--- src/rtl/div_unit_if.sv ---
// Start/stall/done bundle between the execute-stage controller and the divider.
interface div_unit_if #(
   parameter int XLEN = 32
) ();
   // start: one-cycle request, taken only when the divider is idle and kill is low.
   // stall: high from the accepting cycle until the result is ready.
   // done: one-cycle pulse in which result is valid; result then holds until the next accepted start.
   logic            start;
   logic            kill;
   logic [1:0]      op;
   logic [XLEN-1:0] a;
   logic [XLEN-1:0] b;
   logic            stall;
   logic            done;
   logic [XLEN-1:0] result;

   modport master (output start, kill, op, a, b, input stall, done, result);
   modport slave  (input start, kill, op, a, b, output stall, done, result);
endinterface

--- src/rtl/div_unit.sv ---
// Iterative radix-2 restoring divider for DIV/DIVU/REM/REMU.
// Define DIV_EARLY_OUT_EN to finish divide-by-zero and signed overflow in one cycle.
module div_unit #(
   parameter int XLEN = 32
) (
   input  logic       clk,
   input  logic       reset,
   div_unit_if.slave  bus,
   output logic [1:0] dbg_state
);
   localparam int CW = $clog2(XLEN) + 1;
   localparam logic [XLEN-1:0] MIN_NEG = {1'b1, {(XLEN-1){1'b0}}};

   typedef enum logic [1:0] {IDLE = 2'd0, BUSY = 2'd1, DONE = 2'd2} state_t;

   state_t          state, state_nxt;
   logic [CW-1:0]   cnt;
   logic            rem_op_q;
   logic            q_neg_q, r_neg_q, div0_q, ovf_q;
   logic [XLEN-1:0] a_q;
   logic [XLEN-1:0] dq_q;
   logic [XLEN-1:0] dvs_q;
   logic [XLEN-1:0] rem_q;
   logic [XLEN-1:0] res_new, res_hold;

   logic            stall_c, done_c, load, step, finish;
   logic            signed_op, a_neg, b_neg, in_div0, in_ovf;
   logic [XLEN-1:0] a_mag, b_mag;
   logic [XLEN:0]   rem_sh, diff;
   logic            take;
   logic [XLEN-1:0] rem_nxt, dq_nxt, quo_fix, rem_fix, busy_res;

   assign signed_op = ~bus.op[0];
   assign a_neg     = signed_op & bus.a[XLEN-1];
   assign b_neg     = signed_op & bus.b[XLEN-1];
   // -MIN_NEG wraps to itself, which is exactly its unsigned magnitude.
   assign a_mag     = a_neg ? -bus.a : bus.a;
   assign b_mag     = b_neg ? -bus.b : bus.b;
   assign in_div0   = (bus.b == '0);
   assign in_ovf    = signed_op & (bus.a == MIN_NEG) & (bus.b == '1);

   // One restoring step; the extra top bit of diff is the borrow.
   assign rem_sh  = {rem_q, dq_q[XLEN-1]};
   assign diff    = rem_sh - {1'b0, dvs_q};
   assign take    = ~diff[XLEN];
   assign rem_nxt = take ? diff[XLEN-1:0] : rem_sh[XLEN-1:0];
   assign dq_nxt  = {dq_q[XLEN-2:0], take};

   assign quo_fix  = q_neg_q ? -dq_nxt : dq_nxt;
   assign rem_fix  = r_neg_q ? -rem_nxt : rem_nxt;
   assign busy_res = div0_q ? (rem_op_q ? a_q : '1) :
                     ovf_q  ? (rem_op_q ? '0 : MIN_NEG) :
                              (rem_op_q ? rem_fix : quo_fix);

`ifdef DIV_EARLY_OUT_EN
   logic [XLEN-1:0] early_res;
   logic            early;
   assign early     = in_div0 | in_ovf;
   assign early_res = in_div0 ? (bus.op[1] ? bus.a : '1) :
                                (bus.op[1] ? '0 : MIN_NEG);
`endif

   always_comb begin
      state_nxt = state;
      stall_c   = 1'b0;
      done_c    = 1'b0;
      load      = 1'b0;
      step      = 1'b0;
      finish    = 1'b0;
      case (state)
         IDLE: begin
            if (bus.start && !bus.kill) begin
               stall_c = 1'b1;
               load    = 1'b1;
`ifdef DIV_EARLY_OUT_EN
               state_nxt = early ? DONE : BUSY;
`else
               state_nxt = BUSY;
`endif
            end
         end
         BUSY: begin
            stall_c = 1'b1;
            if (bus.kill) begin
               state_nxt = IDLE;
            end else begin
               step = 1'b1;
               if (cnt == CW'(XLEN - 1)) begin
                  finish    = 1'b1;
                  state_nxt = DONE;
               end
            end
         end
         DONE: begin
            done_c    = ~bus.kill;
            state_nxt = IDLE;
         end
         default: state_nxt = IDLE;
      endcase
   end

   always_ff @(posedge clk or negedge reset) begin
      if (!reset) begin
         state    <= IDLE;
         cnt      <= '0;
         rem_op_q <= 1'b0;
         q_neg_q  <= 1'b0;
         r_neg_q  <= 1'b0;
         div0_q   <= 1'b0;
         ovf_q    <= 1'b0;
         a_q      <= '0;
         dq_q     <= '0;
         dvs_q    <= '0;
         rem_q    <= '0;
         res_new  <= '0;
         res_hold <= '0;
      end else begin
         state <= state_nxt;
         if (load) begin
            rem_op_q <= bus.op[1];
            q_neg_q  <= a_neg ^ b_neg;
            r_neg_q  <= a_neg;
            div0_q   <= in_div0;
            ovf_q    <= in_ovf;
            a_q      <= bus.a;
            dq_q     <= a_mag;
            dvs_q    <= b_mag;
            rem_q    <= '0;
            cnt      <= '0;
`ifdef DIV_EARLY_OUT_EN
            if (early) res_new <= early_res;
`endif
         end
         if (step) begin
            rem_q <= rem_nxt;
            dq_q  <= dq_nxt;
            cnt   <= cnt + CW'(1);
         end
         if (finish) res_new <= busy_res;
         // A killed DONE never publishes, so the visible result stays put.
         if (done_c) res_hold <= res_new;
      end
   end

   assign bus.stall  = stall_c & reset;
   assign bus.done   = done_c;
   assign bus.result = done_c ? res_new : res_hold;
   assign dbg_state  = state;
endmodule

--- src/flat_wrapper.sv ---
// flat-port wrapper written by rule: the top's interface ports become plain ports
module div_unit_flat 
#(
   parameter int XLEN = 32
)
  (clk, reset, dbg_state, bus_start, bus_kill, bus_op, bus_a, bus_b, bus_stall, bus_done, bus_result);
  div_unit_if #(.XLEN(XLEN)) bus_i ();
  input  logic clk;
  input  logic reset;
  output logic [1:0] dbg_state;
  input wire logic [$bits(bus_i.start)-1:0] bus_start;
  input wire logic [$bits(bus_i.kill)-1:0] bus_kill;
  input wire logic [$bits(bus_i.op)-1:0] bus_op;
  input wire logic [$bits(bus_i.a)-1:0] bus_a;
  input wire logic [$bits(bus_i.b)-1:0] bus_b;
  output wire logic [$bits(bus_i.stall)-1:0] bus_stall;
  output wire logic [$bits(bus_i.done)-1:0] bus_done;
  output wire logic [$bits(bus_i.result)-1:0] bus_result;
  assign bus_i.start = bus_start;
  assign bus_i.kill = bus_kill;
  assign bus_i.op = bus_op;
  assign bus_i.a = bus_a;
  assign bus_i.b = bus_b;
  assign bus_stall = bus_i.stall;
  assign bus_done = bus_i.done;
  assign bus_result = bus_i.result;
  div_unit #(.XLEN(XLEN)) u_core (.clk(clk), .reset(reset), .bus(bus_i), .dbg_state(dbg_state));
endmodule
--- config.mk ---
export PLATFORM = asap7
export DESIGN_NAME = div_unit_flat
export DESIGN_NICKNAME = d
export VERILOG_FILES = /design/src/rtl/div_unit_if.sv /design/src/rtl/div_unit.sv /design/src/flat_wrapper.sv
export SDC_FILE = /design/constraint.sdc
export NUM_CORES = 1
export LEC_CHECK = 0
export ABC_AREA = 0
export BUFFER_PORTS_ARGS = -buffer_cell BUFx2_ASAP7_75t_R
export CAP_MARGIN = 20
export CORE_ASPECT_RATIO = 1.1
export CORE_MARGIN = 1.2
export CORE_UTILIZATION = 57
export CORNER = TC
export CTS_BUF_LIST = BUFx4_ASAP7_75t_R BUFx8_ASAP7_75t_R
export CTS_CLUSTER_DIAMETER = 40
export DETAILED_ROUTE_END_ITERATION = 16
export MAX_ROUTING_LAYER = M5
export PLACE_DENSITY = 0.89
export SLEW_MARGIN = 20
export SYNTH_ARGS = -nofsm -noshare
export SYNTH_HDL_FRONTEND = slang
export SYNTH_SLANG_ARGS = --single-unit
--- constraint.sdc ---
# times in ps, capacitances in fF
create_clock -name clk -period 720 [get_ports clk]
set_input_delay 144 -clock clk [delete_from_list [all_inputs] [get_ports clk]]
set_output_delay 144 -clock clk [all_outputs]
set_load 0.5 [all_outputs]
After elaboration in Yosys (flattened, before gate mapping)
Index checks and enable logic that the tools add are counted.
{"block": "word_totals", "ff_bits": 205, "in_bits": 70, "out_inout_bits": 36, "elab_cells": 71}
{"block": "classes", "n_addsub": 6, "eq_ne": 7, "muxes": 30, "n_bitwise": 9, "reduce_logical": 6}
{"op": "32-bit 2-to-1 mux", "count": 15}
{"op": "32-bit negator", "count": 4}
{"op": "32-bit == test, second input constant", "count": 2}
{"op": "33-bit by 32-bit subtractor with 33-bit output", "count": 1}
{"op": "32-bit logical NOT", "count": 1}
{"op": "6-bit 2-to-1 mux", "count": 2}
{"op": "1-bit 2-to-1 mux", "count": 8}
{"op": "6-bit by 1-bit adder with 6-bit output, second input constant", "count": 1}
{"op": "6-bit by 5-bit == test with 1-bit output, second input constant", "count": 1}
{"op": "2-bit 2-to-1 mux", "count": 3}
{"op": "1-bit bitwise AND", "count": 5}
{"op": "2-bit one-hot mux with 2 select lines", "count": 1}
{"op": "3-bit by 2-bit != test with 1-bit output, second input constant", "count": 1}
{"op": "1-bit inverter", "count": 3}
{"op": "2-bit by 1-bit == test with 1-bit output, second input constant", "count": 1}
{"op": "2-bit == test, second input constant", "count": 1}
{"op": "2-bit logical NOT", "count": 1}
{"op": "2-bit by 1-bit != test with 1-bit output, second input constant", "count": 1}
{"op": "1-bit one-hot mux with 2 select lines", "count": 1}
{"op": "2-bit AND reduction", "count": 1}
{"op": "2-bit nonzero test", "count": 1}
{"op": "1-bit logical AND", "count": 1}
{"op": "1-bit logical NOT", "count": 1}
{"op": "1-bit bitwise XOR", "count": 1}

Logic depth before layout (Yosys ltp)
Gate-level depths: netlist of the first run.
{"block": "logic_depth", "depth_word": 7, "depth_mapped": 20, "mapped_depth_nobuf": 18}

Least setup slack after synthesis of the first run
Ideal clock, no wire load.
{"block": "synth_timing", "kind": "input to register", "startpoint": "in bus_a[4]", "endpoint": "reg u_core.dq_q[30]", "setup_time_ps": 19.2, "arrival_ps": 728.4, "required_ps": 700.8, "setup_slack_ps": -27.6, "cell_stages": 16, "n_path_buf": 0, "path_cell_list": "OR5x1 > OR5x1 > OR3x1 > OR3x1 > OR3x1 > OR3x1 > OR2x2 > OR3x1 > OR3x1 > OR3x1 > OR3x1 > OR2x2 > OR3x1 > OA21x2 > XOR2x2 > AO21x1"}
{"block": "synth_via", "elab_chain_len": 4}
{"item": "start, declared", "line_no": "flat_wrapper.sv:14", "rtl": "input wire logic [$bits(bus_i.a)-1:0] bus_a;"}
{"item": "32-bit negator", "line_no": "div_unit.sv:37", "rtl": "assign a_mag = a_neg ? -bus.a : bus.a;"}
{"item": "32-bit 2-to-1 mux", "line_no": "div_unit.sv:37"}
{"item": "32-bit 2-to-1 mux", "line_no": "div_unit.sv:119", "rtl": "if (load) begin"}
{"item": "32-bit 2-to-1 mux", "line_no": "div_unit.sv:134", "rtl": "if (step) begin"}
{"item": "end signal, assigned", "line_no": "div_unit.sv:126", "rtl": "dq_q <= a_mag;"}
{"item": "end signal, assigned", "line_no": "div_unit.sv:136", "rtl": "dq_q <= dq_nxt;"}
{"item": "end, declared", "line_no": "div_unit.sv:21", "rtl": "logic [XLEN-1:0] dq_q;"}
No other way between the ends. The select of a mux whose other input is x is not followed.
A chain may end at the register's enable or synchronous reset.

Final worst setup path of the first run
{"block": "layout_timing", "startpoint": "reg u_core.dvs_q[0]", "endpoint": "reg u_core.res_new[29]"}
{"block": "layout_via", "elab_chain_len": 7, "word_cells_on_any_way": 10, "cone_classes": "add/sub (3); mux (6); bitwise (1)"}
{"item": "start, declared", "line_no": "div_unit.sv:22", "rtl": "logic [XLEN-1:0] dvs_q;"}
{"item": "start signal, assigned", "line_no": "div_unit.sv:127", "rtl": "dvs_q <= b_mag;"}
{"item": "33-bit by 32-bit subtractor with 33-bit output *", "line_no": "div_unit.sv:44", "rtl": "assign diff = rem_sh - {1'b0, dvs_q};"}
{"item": "32-bit 2-to-1 mux / 1-bit inverter (equally long branches)", "line_no": "div_unit.sv:46, div_unit.sv:45"}
{"item": "32-bit negator, on equally long branches", "line_no": "div_unit.sv:50, div_unit.sv:49"}
{"item": "32-bit 2-to-1 mux, on equally long branches", "line_no": "div_unit.sv:50, div_unit.sv:49"}
{"item": "32-bit 2-to-1 mux *", "line_no": "div_unit.sv:53", "rtl": "(rem_op_q ? rem_fix : quo_fix);"}
{"item": "32-bit 2-to-1 mux *", "line_no": "div_unit.sv:52", "rtl": "ovf_q ? (rem_op_q ? '0 : MIN_NEG) :"}
{"item": "32-bit 2-to-1 mux *", "line_no": "div_unit.sv:51", "rtl": "assign busy_res = div0_q ? (rem_op_q ? a_q : '1) :"}
{"item": "end signal, assigned", "line_no": "div_unit.sv:139", "rtl": "if (finish) res_new <= busy_res;"}
{"item": "end, declared", "line_no": "div_unit.sv:24", "rtl": "logic [XLEN-1:0] res_new, res_hold;"}
Mark *: on every way between the ends. The rest lies on a longest branch, timed or not.

==> results.py, run 1 <==
metrics = {
    "place": {
        "place_ws_ps": -15.9,
        "port_buffers": 105,
        "dp_hpwl_um": 3680,
        "placed_area_um2": 240,
        "finalWeightedCongestion": 0.662,
        "dpl.cell_count": 1994,
    },
    "clocking": {
        "root_buffer": "BUFx4",
        "clockBufferDepth": 3,
        "h-tree-depth": 1,
        "cts_sinks": 205,
        "clkLatencyLatePin_ps": 102,
        "path_clk_slew_ps": 16,
        "cts_buffers": 25,
        "cts_tree": "built",
    },
    "grt": {
        "track_usage_pct": 15.3,
        "grt_pass1_wl_um": 7620,
        "grt_max_degree": 109,
        "grt_pass1_vias": 14700,
        "grt_overflow": 0,
    },
    "yosys": {
        "syn_area_per_cell_um2": 0.140,
        "ys_top_cells_by_area": "DFFASRHQNx1 (35%), XNOR2x2 (9.3%), AO21x1 (6.9%)",
        "synth.distinct_cells": 38,
        "ys_async_sr_fraction_pct": 100,
        "synth_most_common_cell": "DFFASRHQNx1",
        "netlist_instances": 1572,
        "syn-cell-area_um2": 221,
        "synth_top_area_share_pct": 35.2,
        "synthTopCellsByCount": "DFFASRHQNx1 (205), AO21x1 (173), XNOR2x2 (128)",
        "synth_flop_cell": "DFFASRHQNx1",
        "ys_warn_count": 1,
        "ys_seq_area_share_pct": 35.2,
        "yosysTopAreaCell": "DFFASRHQNx1",
        "ys_ff_latch": 205,
    },
    "die": {
        "die_y_um": 23.0,
        "ios": 106,
        "core_um2": 378,
        "row_count": 75,
        "initial_core_util_pct": 58.3,
        "dieArea_um2": 488,
        "die_w_um": 21.2,
    },
    "worst_setup_path": {
        "ff2ff_path_depth": 19,
        "critPathCaptureType": "flop",
        "r2r_setup_slack_ps": 21,
        "crit_required_ps": 800,
        "r2r_start": "u_core.dvs_q[0]",
        "worstReg2RegEnd": "u_core.res_new[29]",
        "critPathKind": "reg -> reg",
        "crit_arrival_ps": 779,
        "startpoint_type": "flop",
        "cp-startpoint": "u_core.dvs_q[0]",
        "crit_fanout": 13,
    },
    "power_and_ir_drop": {
        "p_sw_uw": 703,
        "power_mw": 1.77,
        "p_clk_share_pct": 15.5,
        "p_leak_nw": 194,
        "internal_power_mw": 1.07,
        "seqPwrFrac_pct": 25.8,
        "switching_share_pct": 39.7,
        "ir_drop_uv": 3810,
        "combPwrFrac_pct": 58.7,
        "power_density_nw_per_um2": 7170,
    },
    "finish": {
        "n_antenna_cell": 0,
        "area_growth_syn_to_layout_pct": 11.8,
        "drive_above_1_share_pct": 39.1,
        "final_cells": 2039,
        "finalInstanceArea_um2": 247,
        "fillers": 1804,
        "seq_area_um2": 77.7,
        "multiInputGateArea_um2": 133,
        "fin_nets": 1947,
    },
    "sta": {
        "setup-tns-final_ps": 0,
        "rsz0062_at_grt": "false",
        "fin_skew_ps": 7.34,
        "slew_violations": 0,
        "post-route-period-util_pct": 97.1,
        "tightest_slew_ps": 242,
        "slew_headroom_pct": 24.4,
        "fin_ws_ps": 20.7,
        "setup_viol": 0,
        "period_needed_ps": 699,
        "finalHoldViolations": 0,
        "max_freq_ghz": 1.43,
    },
    "min_path": {
        "hold_depth": 1,
        "hp-class": "reg -> reg",
        "min_to": "u_core.res_hold[11]",
        "hold_start": "u_core.res_hold[11]",
    },
    "drt": {
        "finalWirelength_um": 4890,
        "drc": 0,
        "firstDrtPassIters": 5,
        "dr_wl_m3_um": 2590,
        "ant_nets": 0,
        "drtIter0Drc": 519,
        "dr_total_vias": 16300,
        "m2Wirelength_um": 1580,
        "routed_via_density": 7.97,
        "wl_per_cell_um": 2.40,
        "wl_m4_um": 580,
    },
    "outcome": {
        "outcome": "finished, final reports clean",
    },
    "job": {
        "drv_cap": 0,
    },
}
[registers in the layout (all words and copies together) (netlist names)]
register          cells
u_core.rem_q         32
u_core.a_q           32
u_core.dq_q          32
u_core.div0_q         1
u_core.res_hold      32
u_core.ovf_q          1
u_core.rem_op_q       1
u_core.cnt            6
u_core.res_new       32
u_core.q_neg_q        1
u_core.r_neg_q        1
u_core.dvs_q         32
u_core.dbg_state      2
[layout make-up]
cell class / instances / share of cell area [%]
clock buffer: 36 / 2.32
clock inverter: 4 / 0.130
inverter: 76 / 1.35
multi-input combinational: 1198 / 53.9
sequential: 205 / 31.5
tap: 150 / 1.77
tie: 205 / 3.63
timing repair buffer: 165 / 5.39
[cell families after synthesis]
group | after synthesis | synth area share [%]
compound gates | 548 | 27.7
flops | 205 | 35.2
other cells | 1 | 0.0198
simple gates | 456 | 18.6
buf+inv | 168 | 4.54
fa+ha+maj | 14 | 0.865
xor+xnor | 180 | 13.1
[layer usage]
metal  GRT usage, %  share of wire (%)
M2             26.0                 32
M3             26.2                 53
M4             2.38                 12
M5             2.36                2.8
M6                -                  0
M7                -                  0
[critical path: stages, from the launching register on]
cell         delay [ps]
DFFASRHQNx1          62
INVx1                17
AND2x2               27
FAx1                 27
MAJx2                39
MAJx2                34
AO21x1               35
AND3x2               28
NOR2x1               15
OA21x2               34
XNOR2x2              57
BUFx3                38
NAND2x1              19
AND4x1               40
AND3x1               40
AND4x2               50
AO21x1               26
XNOR2x2              35
OA211x2              32
AOI21x1              15
[power by group through the flow]
stage | combinational (mW) | clock, mW | sequential, mW
floorplan | 0.895 | 0 | 0.437
global placement | 0.999 | 0 | 0.462
detailed placement | 1.01 | 0 | 0.464
CTS | 1.02 | 0.275 | 0.458
global route | 1.07 | 0.287 | 0.461
finish | 1.04 | 0.274 | 0.457
[cell usage in the layout (no fill, tap or decap), types with 63 or more instances in the layout]
master,Yosys,routed
INVx1,76,75
AND3x1,64,63
OA21x2,115,115
BUFx2,92,104
TIEHIx1,1,205
AND2x2,125,125
NAND2x1,99,99
DFFASRHQNx1,205,205
XNOR2x2,128,128
AO21x1,173,173
[metrics by stage]
stage | hold slack, ps | util, %
5_1_grt | 57.1 | 65.2
3_3_place_gp | 55.1 | 63.4
4_1_cts | 55.4 | 65.0
3_5_place_dp | 55.3 | 63.4
2_1_floorplan | 54.0 | -
6_report | 55.0 | 65.2
[how the worst max path moves through the flow]
stage / endpoint / slack, ps / cells after the start
5_1_grt: u_core.res_new[15] / 2 / 20
2_1_floorplan: u_core.dq_q[30] / -7 / 16
3_3_place_gp: u_core.dq_q[30] / -7 / 17
6_report: u_core.res_new[29] / 21 / 19
3_5_place_dp: u_core.dq_q[30] / -16 / 17
4_1_cts: u_core.res_new[18] / 10 / 19
[repair_timing]
action                                  CTS  global route
endpoints found under the setup margin    0            16
gates resized for setup                   0             3
hold buffers                              0             0
setup buffers                             0             3
(Power assumes the default switching activity.)
==> inputs of run 2 (changes only) <==
--- a/config.mk
+++ b/config.mk
@@ -16,7 +16,8 @@
 export CTS_CLUSTER_DIAMETER = 40
 export DETAILED_ROUTE_END_ITERATION = 16
 export MAX_ROUTING_LAYER = M5
-export PLACE_DENSITY = 0.89
+export PLACE_DENSITY_LB_ADDON = 0.08
+export REMOVE_ABC_BUFFERS = 1
 export SLEW_MARGIN = 20
 export SYNTH_ARGS = -nofsm -noshare
 export SYNTH_HDL_FRONTEND = slang
==> run 2 against run 1 <==
Compared with the run above:
- sequential cell count unchanged
- non-clock buffer count increased by 9
- register-to-register slack got worse by 4 ps
- first-iteration DRC count down 22%
- clock power up 3%
- critical path type unchanged
- largest power group unchanged
==> results.py, run 2 (synthesis results as in run 1) <==
metrics = {
    "grt": {
        "track_usage_pct": 15.1,
        "grt_overflow": 0,
        "grt_pass1_vias": 14200,
        "grt_pass1_wl_um": 7520,
        "grt_max_degree": 109,
    },
    "finish": {
        "area_growth_syn_to_layout_pct": 12.5,
        "drive_above_1_share_pct": 39.4,
        "fin_nets": 1957,
        "final_cells": 2055,
        "fillers": 2111,
        "final_cell_mix": "DFFASRHQNx1 (205), TIEHIx1 (205), AO21x1 (173), XNOR2x2 (128), AND2x2 (125)",
        "fin_util_pct": 65.6,
        "n_antenna_cell": 0,
    },
    "sta": {
        "setup-tns-final_ps": 0,
        "slew_headroom_pct": 23.9,
        "tightest_slew_ps": 244,
        "post-route-period-util_pct": 97.7,
        "max_freq_ghz": 1.42,
        "period_needed_ps": 703,
        "fin_skew_ps": 9.00,
        "slew_violations": 0,
        "setup_viol": 0,
        "rsz0062_at_grt": "false",
        "finalHoldViolations": 0,
        "hold_ws_ps": 43.3,
    },
    "worst_setup_path": {
        "crit_slowest_cell": "DFFASRHQNx1",
        "r2r_start": "u_core.dvs_q[0]",
        "worst-path-buf-inv": 2,
        "crit_arrival_ps": 779,
        "crit_chain": "INVx1 -> AND2x2 -> FAx1 -> MAJx2 -> MAJx2 -> AO21x1 -> AND3x1 -> NOR2x1 -> OA21x2 -> XNOR2x2 -> BUFx6f -> AND2x2 -> XNOR2x2 -> AND3x1 -> AND4x1 -> AO21x1 -> XNOR2x2 -> OA211x2 -> AOI21x1",
        "critPathCaptureType": "flop",
        "critPathKind": "reg -> reg",
        "r2r_setup_slack_ps": 17,
        "max_stage_delay_ps": 67,
        "path_delay_family": "simple AND/OR/NAND/NOR gates",
        "ff2ff_path_depth": 19,
        "cp-endpoint": "u_core.res_new[29]",
        "cp.depth": 19,
        "cp-startpoint": "u_core.dvs_q[0]",
        "crit_required_ps": 795,
        "worstReg2RegEnd": "u_core.res_new[29]",
        "cpMostUsedCell": "XNOR2x2",
        "crit_fanout": 24,
        "startpoint_type": "flop",
    },
    "place": {
        "finalWeightedCongestion": 0.652,
        "dp_hpwl_um": 3540,
        "dpl.cell_count": 2003,
        "port_buffers": 105,
    },
    "die": {
        "core_um2": 378,
        "die_w_um": 21.2,
        "ios": 106,
        "die_y_um": 23.0,
        "initial_core_util_pct": 58.3,
        "row_count": 75,
        "dieArea_um2": 488,
    },
    "clocking": {
        "clkLatencyLatePin_ps": 103,
        "cts_tree": "built",
        "h-tree-depth": 1,
        "cts_sinks": 205,
        "clockBufferDepth": 3,
        "cts_hold_repair.buffers": 0,
        "root_buffer": "BUFx4",
        "cts_buffers": 26,
        "path_clk_slew_ps": 16,
    },
    "drt": {
        "drc": 0,
        "ant_nets": 0,
        "wl_per_cell_um": 2.33,
        "wl_m4_um": 432,
        "routed_via_density": 7.78,
        "top_layer": "M5",
        "drtIter0Drc": 405,
        "firstDrtPassIters": 4,
        "m2Wirelength_um": 1840,
        "dr_total_vias": 16000,
        "finalWirelength_um": 4790,
        "dr_wl_m3_um": 2440,
    },
    "power_and_ir_drop": {
        "p_leak_nw": 197,
        "power_density_nw_per_um2": 7160,
        "ir_drop_uv": 2340,
    },
    "outcome": {
        "outcome": "finished, final reports clean",
    },
    "min_path": {
        "hp-class": "in -> async",
    },
    "job": {
        "drv_cap": 0,
    },
}
-- run 2: cell count changes in the layout (fill, tap and decap cells not counted), sizes merged --
cell	previous run	this run
INV	80	89
BUF	201	208
-- run 2: power by group --
part           total (mW)  switching [mW]  leakage, nW  internal (mW)
Sequential          0.457          0.0931         36.2          0.363
Combinational        1.04           0.484          153          0.553
Clock               0.283           0.130         8.39          0.153
Total                1.78           0.707          197           1.07
-- run 2: how the worst min path moves through the flow --
stage,cells after the start,from,end
detailed placement,1,u_core.res_hold[6],u_core.res_hold[6]
global route,1,reset,u_core.res_hold[5]
global placement,1,u_core.res_hold[7],u_core.res_hold[7]
finish,1,reset,u_core.res_hold[5]
floorplan,1,u_core.a_q[0],u_core.a_q[0]
CTS,1,reset,u_core.res_hold[5]
-- run 2: what timing repair did --
action	CTS	global route
endpoints found under the setup margin	0	6
setup buffers	0	3
endpoints found under the hold margin	0	0
gates resized for setup	0	1
-- run 2: per-layer routing --
layer	global-route usage, %	vias to the layer above
M5	1.70	0
M2	28.4	9055
M1	-	5973
M6	-	0
M7	-	-
M3	24.6	887
M4	1.61	76
-- run 2: worst register-to-register path, stage by stage (launching register included) --
cell and delay, ps:
DFFASRHQNx1 67, INVx1 18, AND2x2 27, FAx1 28, MAJx2 41, MAJx2 34
AO21x1 29, AND3x1 26, NOR2x1 17, OA21x2 34, XNOR2x2 52, BUFx6f 31
AND2x2 38, XNOR2x2 39, AND3x1 36, AND4x1 48, AO21x1 28, XNOR2x2 36
OA211x2 33, AOI21x1 15
-- run 2: metrics by stage --
| step | power, mW | worst slack [ps] | cell area [um^2] |
|---|---|---|---|
| floorplan | 1.32 | -316 | 223 |
| global placement | 1.47 | -37.1 | 241 |
| detailed placement | 1.48 | -42.8 | 241 |
| CTS | 1.76 | 16.1 | 248 |
| global route | 1.84 | 0.0958 | 248 |
| finish | 1.78 | 16.5 | 248 |
-- run 2: area by class of cell --
cell class / count / area [um^2] / area share (%)
timing repair buffer: 174 / 14.4 / 5.79
clock buffer: 34 / 5.58 / 2.25
tap: 150 / 4.37 / 1.76
sequential: 205 / 77.7 / 31.3
clock inverter: 13 / 0.875 / 0.352
multi-input combinational: 1198 / 133 / 53.6
inverter: 76 / 3.32 / 1.34
tie: 205 / 8.97 / 3.61
==> inputs of run 3 (changes only) <==
--- a/config.mk
+++ b/config.mk
@@ -5,7 +5,7 @@
 export SDC_FILE = /design/constraint.sdc
 export NUM_CORES = 1
 export LEC_CHECK = 0
-export ABC_AREA = 0
+export ABC_AREA = 1
 export BUFFER_PORTS_ARGS = -buffer_cell BUFx2_ASAP7_75t_R
 export CAP_MARGIN = 20
 export CORE_ASPECT_RATIO = 1.1
==> run 3 against run 2 <==
Compared with the run above:
- sequential share of layout area is 3.8 points lower
- combinational power shrank 52%
- clock skew is essentially flat
- cell count rose by 24%
- global-route usage grew 1.5 points
- synthesized cell count rose by 34%
- cell area increased by 14%
- sequential power fell by 19%
- critical endpoint is now u_core.res_new[20]
- largest cell class unchanged
- highest routed layer unchanged
==> results.py, run 3 <==
metrics = {
    "place": {
        "place_ws_ps": 46.2,
        "dp_hpwl_um": 4620,
        "port_buffers": 105,
        "finalWeightedCongestion": 0.676,
        "dpl.cell_count": 2503,
    },
    "sta": {
        "period_needed_ps": 676,
        "rsz0062_at_grt": "false",
        "finalHoldViolations": 0,
        "post-route-period-util_pct": 93.9,
        "fin_ws_ps": 43.9,
        "fin_skew_ps": 9.02,
        "slew_headroom_pct": 25.5,
        "setup_viol": 0,
        "max_freq_ghz": 1.48,
        "tightest_slew_ps": 238,
        "slew_violations": 0,
    },
    "yosys": {
        "syn-cell-area_um2": 258,
        "ys_top_cells_by_area": "DFFASRHQNx1 (30%), NOR2x1 (9.1%), NAND2x1 (7.5%)",
        "ys_seq_area_share_pct": 30.1,
        "synth_flop_cell": "DFFASRHQNx1",
        "synth.distinct_cells": 38,
        "syn_area_per_cell_um2": 0.123,
        "synth_top_area_share_pct": 30.1,
        "netlist_instances": 2104,
        "synth_most_common_cell": "INVx1",
        "synthTopCellsByCount": "INVx1 (272), NOR2x1 (270), NAND2x1 (220)",
        "ys_async_sr_fraction_pct": 100,
        "ys_warn_count": 1,
        "yosysTopAreaCell": "DFFASRHQNx1",
        "ys_ff_latch": 205,
    },
    "grt": {
        "grt_pass1_vias": 17200,
        "grt_overflow": 0,
        "grt_pass1_wl_um": 9320,
        "grt_max_degree": 99,
        "track_usage_pct": 16.7,
    },
    "finish": {
        "fillers": 2585,
        "final_cells": 2556,
        "n_antenna_cell": 0,
        "area_growth_syn_to_layout_pct": 9.48,
        "drive_above_1_share_pct": 19.5,
        "final_cell_mix": "INVx1 (270), NOR2x1 (270), NAND2x1 (220)",
        "fin_nets": 2443,
    },
    "die": {
        "ios": 106,
        "initial_core_util_pct": 57.7,
        "die_y_um": 24.7,
        "dieArea_um2": 561,
        "row_count": 82,
        "die_w_um": 22.7,
        "core_um2": 447,
    },
    "outcome": {
        "outcome": "finished, final reports clean",
    },
    "drt": {
        "firstDrtPassIters": 4,
        "drtIter0Drc": 304,
        "dr_total_vias": 19400,
        "routed_via_density": 7.59,
        "m2Wirelength_um": 2310,
        "ant_nets": 0,
        "wl_m4_um": 588,
        "dr_wl_m3_um": 3020,
        "wl_per_cell_um": 2.37,
        "drc": 0,
        "finalWirelength_um": 6070,
    },
    "worst_setup_path": {
        "r2r_start": "u_core.dq_q[31]",
        "r2r_setup_slack_ps": 44,
        "crit_required_ps": 787,
        "cp-startpoint": "u_core.dq_q[31]",
        "startpoint_type": "flop",
        "critPathCaptureType": "flop",
        "crit_arrival_ps": 743,
        "critPathKind": "reg -> reg",
        "crit_fanout": 13,
    },
    "power_and_ir_drop": {
        "internal_power_uw": 699,
        "power_mw": 1.18,
        "power_density_nw_per_um2": 4170,
        "combPwrFrac_pct": 42.2,
        "p_clk_share_pct": 26.4,
        "p_sw_uw": 478,
        "p_leak_nw": 218,
        "switching_share_pct": 40.6,
        "ir_drop_uv": 1680,
        "seqPwrFrac_pct": 31.4,
    },
    "clocking": {
        "h-tree-depth": 1,
        "cts_tree": "built",
        "cts_buffers": 27,
        "path_clk_slew_ps": 15,
        "clockBufferDepth": 3,
        "clkLatencyLatePin_ps": 90,
        "ctsResizeCount": 0,
        "postCtsSetupRepairBufs": 0,
        "root_buffer": "BUFx8",
        "cts_sinks": 205,
        "cts_hold_repair.buffers": 0,
    },
    "job": {
        "drv_cap": 0,
    },
    "min_path": {
        "hp-class": "reg -> reg",
        "hold_start": "u_core.res_new[1]",
    },
}
-- run 3: area by class of cell --
cell class                 instances  area, um^2  share of cell area [%]
clock inverter                    12       0.875                   0.310
timing repair buffer             136        11.5                    4.06
tie                              205        8.97                    3.17
clock buffer                      37        6.33                    2.24
sequential                       205        77.7                    27.5
multi-input combinational       1525         161                    56.8
inverter                         272        11.9                    4.23
tap                              164        4.78                    1.69
-- run 3: power by group through the flow --
| stage | clock network (mW) | registers, mW | logic, mW |
|---|---|---|---|
| 2_1_floorplan | 0 | 0.370 | 0.417 |
| 3_3_place_gp | 0 | 0.375 | 0.484 |
| 3_5_place_dp | 0 | 0.375 | 0.488 |
| 4_1_cts | 0.314 | 0.370 | 0.489 |
| 5_1_grt | 0.327 | 0.373 | 0.518 |
| 6_report | 0.311 | 0.370 | 0.496 |
-- run 3: critical path, cell delays in order (launching register included) --
cell         delay (ps)
DFFASRHQNx1          77
INVx1                31
NOR2x1               19
FAx1                 41
INVx1                19
NOR2x1               15
OAI21x1              14
OAI21x1              24
AOI21x1              24
OAI21x1              35
NAND2x2              43
BUFx3                46
AOI21x1              17
NOR2x1               30
NAND2x1              32
NOR2x1               22
INVx1                15
OAI21x1              21
NAND2x1              39
NOR2x1               21
AND2x2               24
OAI21x1              13
NAND2x1              11
AOI21x1              15
-- run 3: cell families after synthesis --
family / share of synthesized area [%]
AND/OR/NAND/NOR: 25.9
AO/OA/AOI/OAI: 27.9
buffers and inverters: 7.69
flip-flops: 30.1
XOR/XNOR: 8.34
adder cells (fa/ha/maj): 0.0791
other: 0.0169
-- run 3: path summary, 6_finish.rpt --
| check | to | cells past startpoint |
|---|---|---|
| setup / recovery | u_core.res_new[20] | 23 |
| hold / removal | u_core.res_new[1] | 1 |
| setup reg to reg | u_core.res_new[20] | 23 |
| hold reg to reg | u_core.res_new[1] | 1 |
| max in group asynchronous | u_core.a_q[22] | 5 |
| min in group asynchronous | u_core.dvs_q[26] | 1 |
-- run 3: per-stage QoR --
| stage | util, % | cell area [um^2] | hold WS [ps] | TNS (ps) |
|---|---|---|---|---|
| final | 63.2 | 283 | 56.6 | 0 |
| after floorplan | - | 259 | 54.8 | -15771 |
| after global placement | 61.3 | 274 | 57.6 | 0 |
| after global routing | 63.2 | 283 | 57.9 | 0 |
| after detailed placement | 61.3 | 274 | 57.4 | 0 |
| after CTS | 62.9 | 281 | 57.1 | 0 |
-- run 3: per-layer routing --
metal	GRT usage [%]	share of wire [%]	up-vias
M4	2.10	9.7	130
M1	-	-	7249
M3	26.1	50	1115
M2	31.9	38	10900
M7	-	0	-
M6	-	0	0
M5	2.30	2.5	0
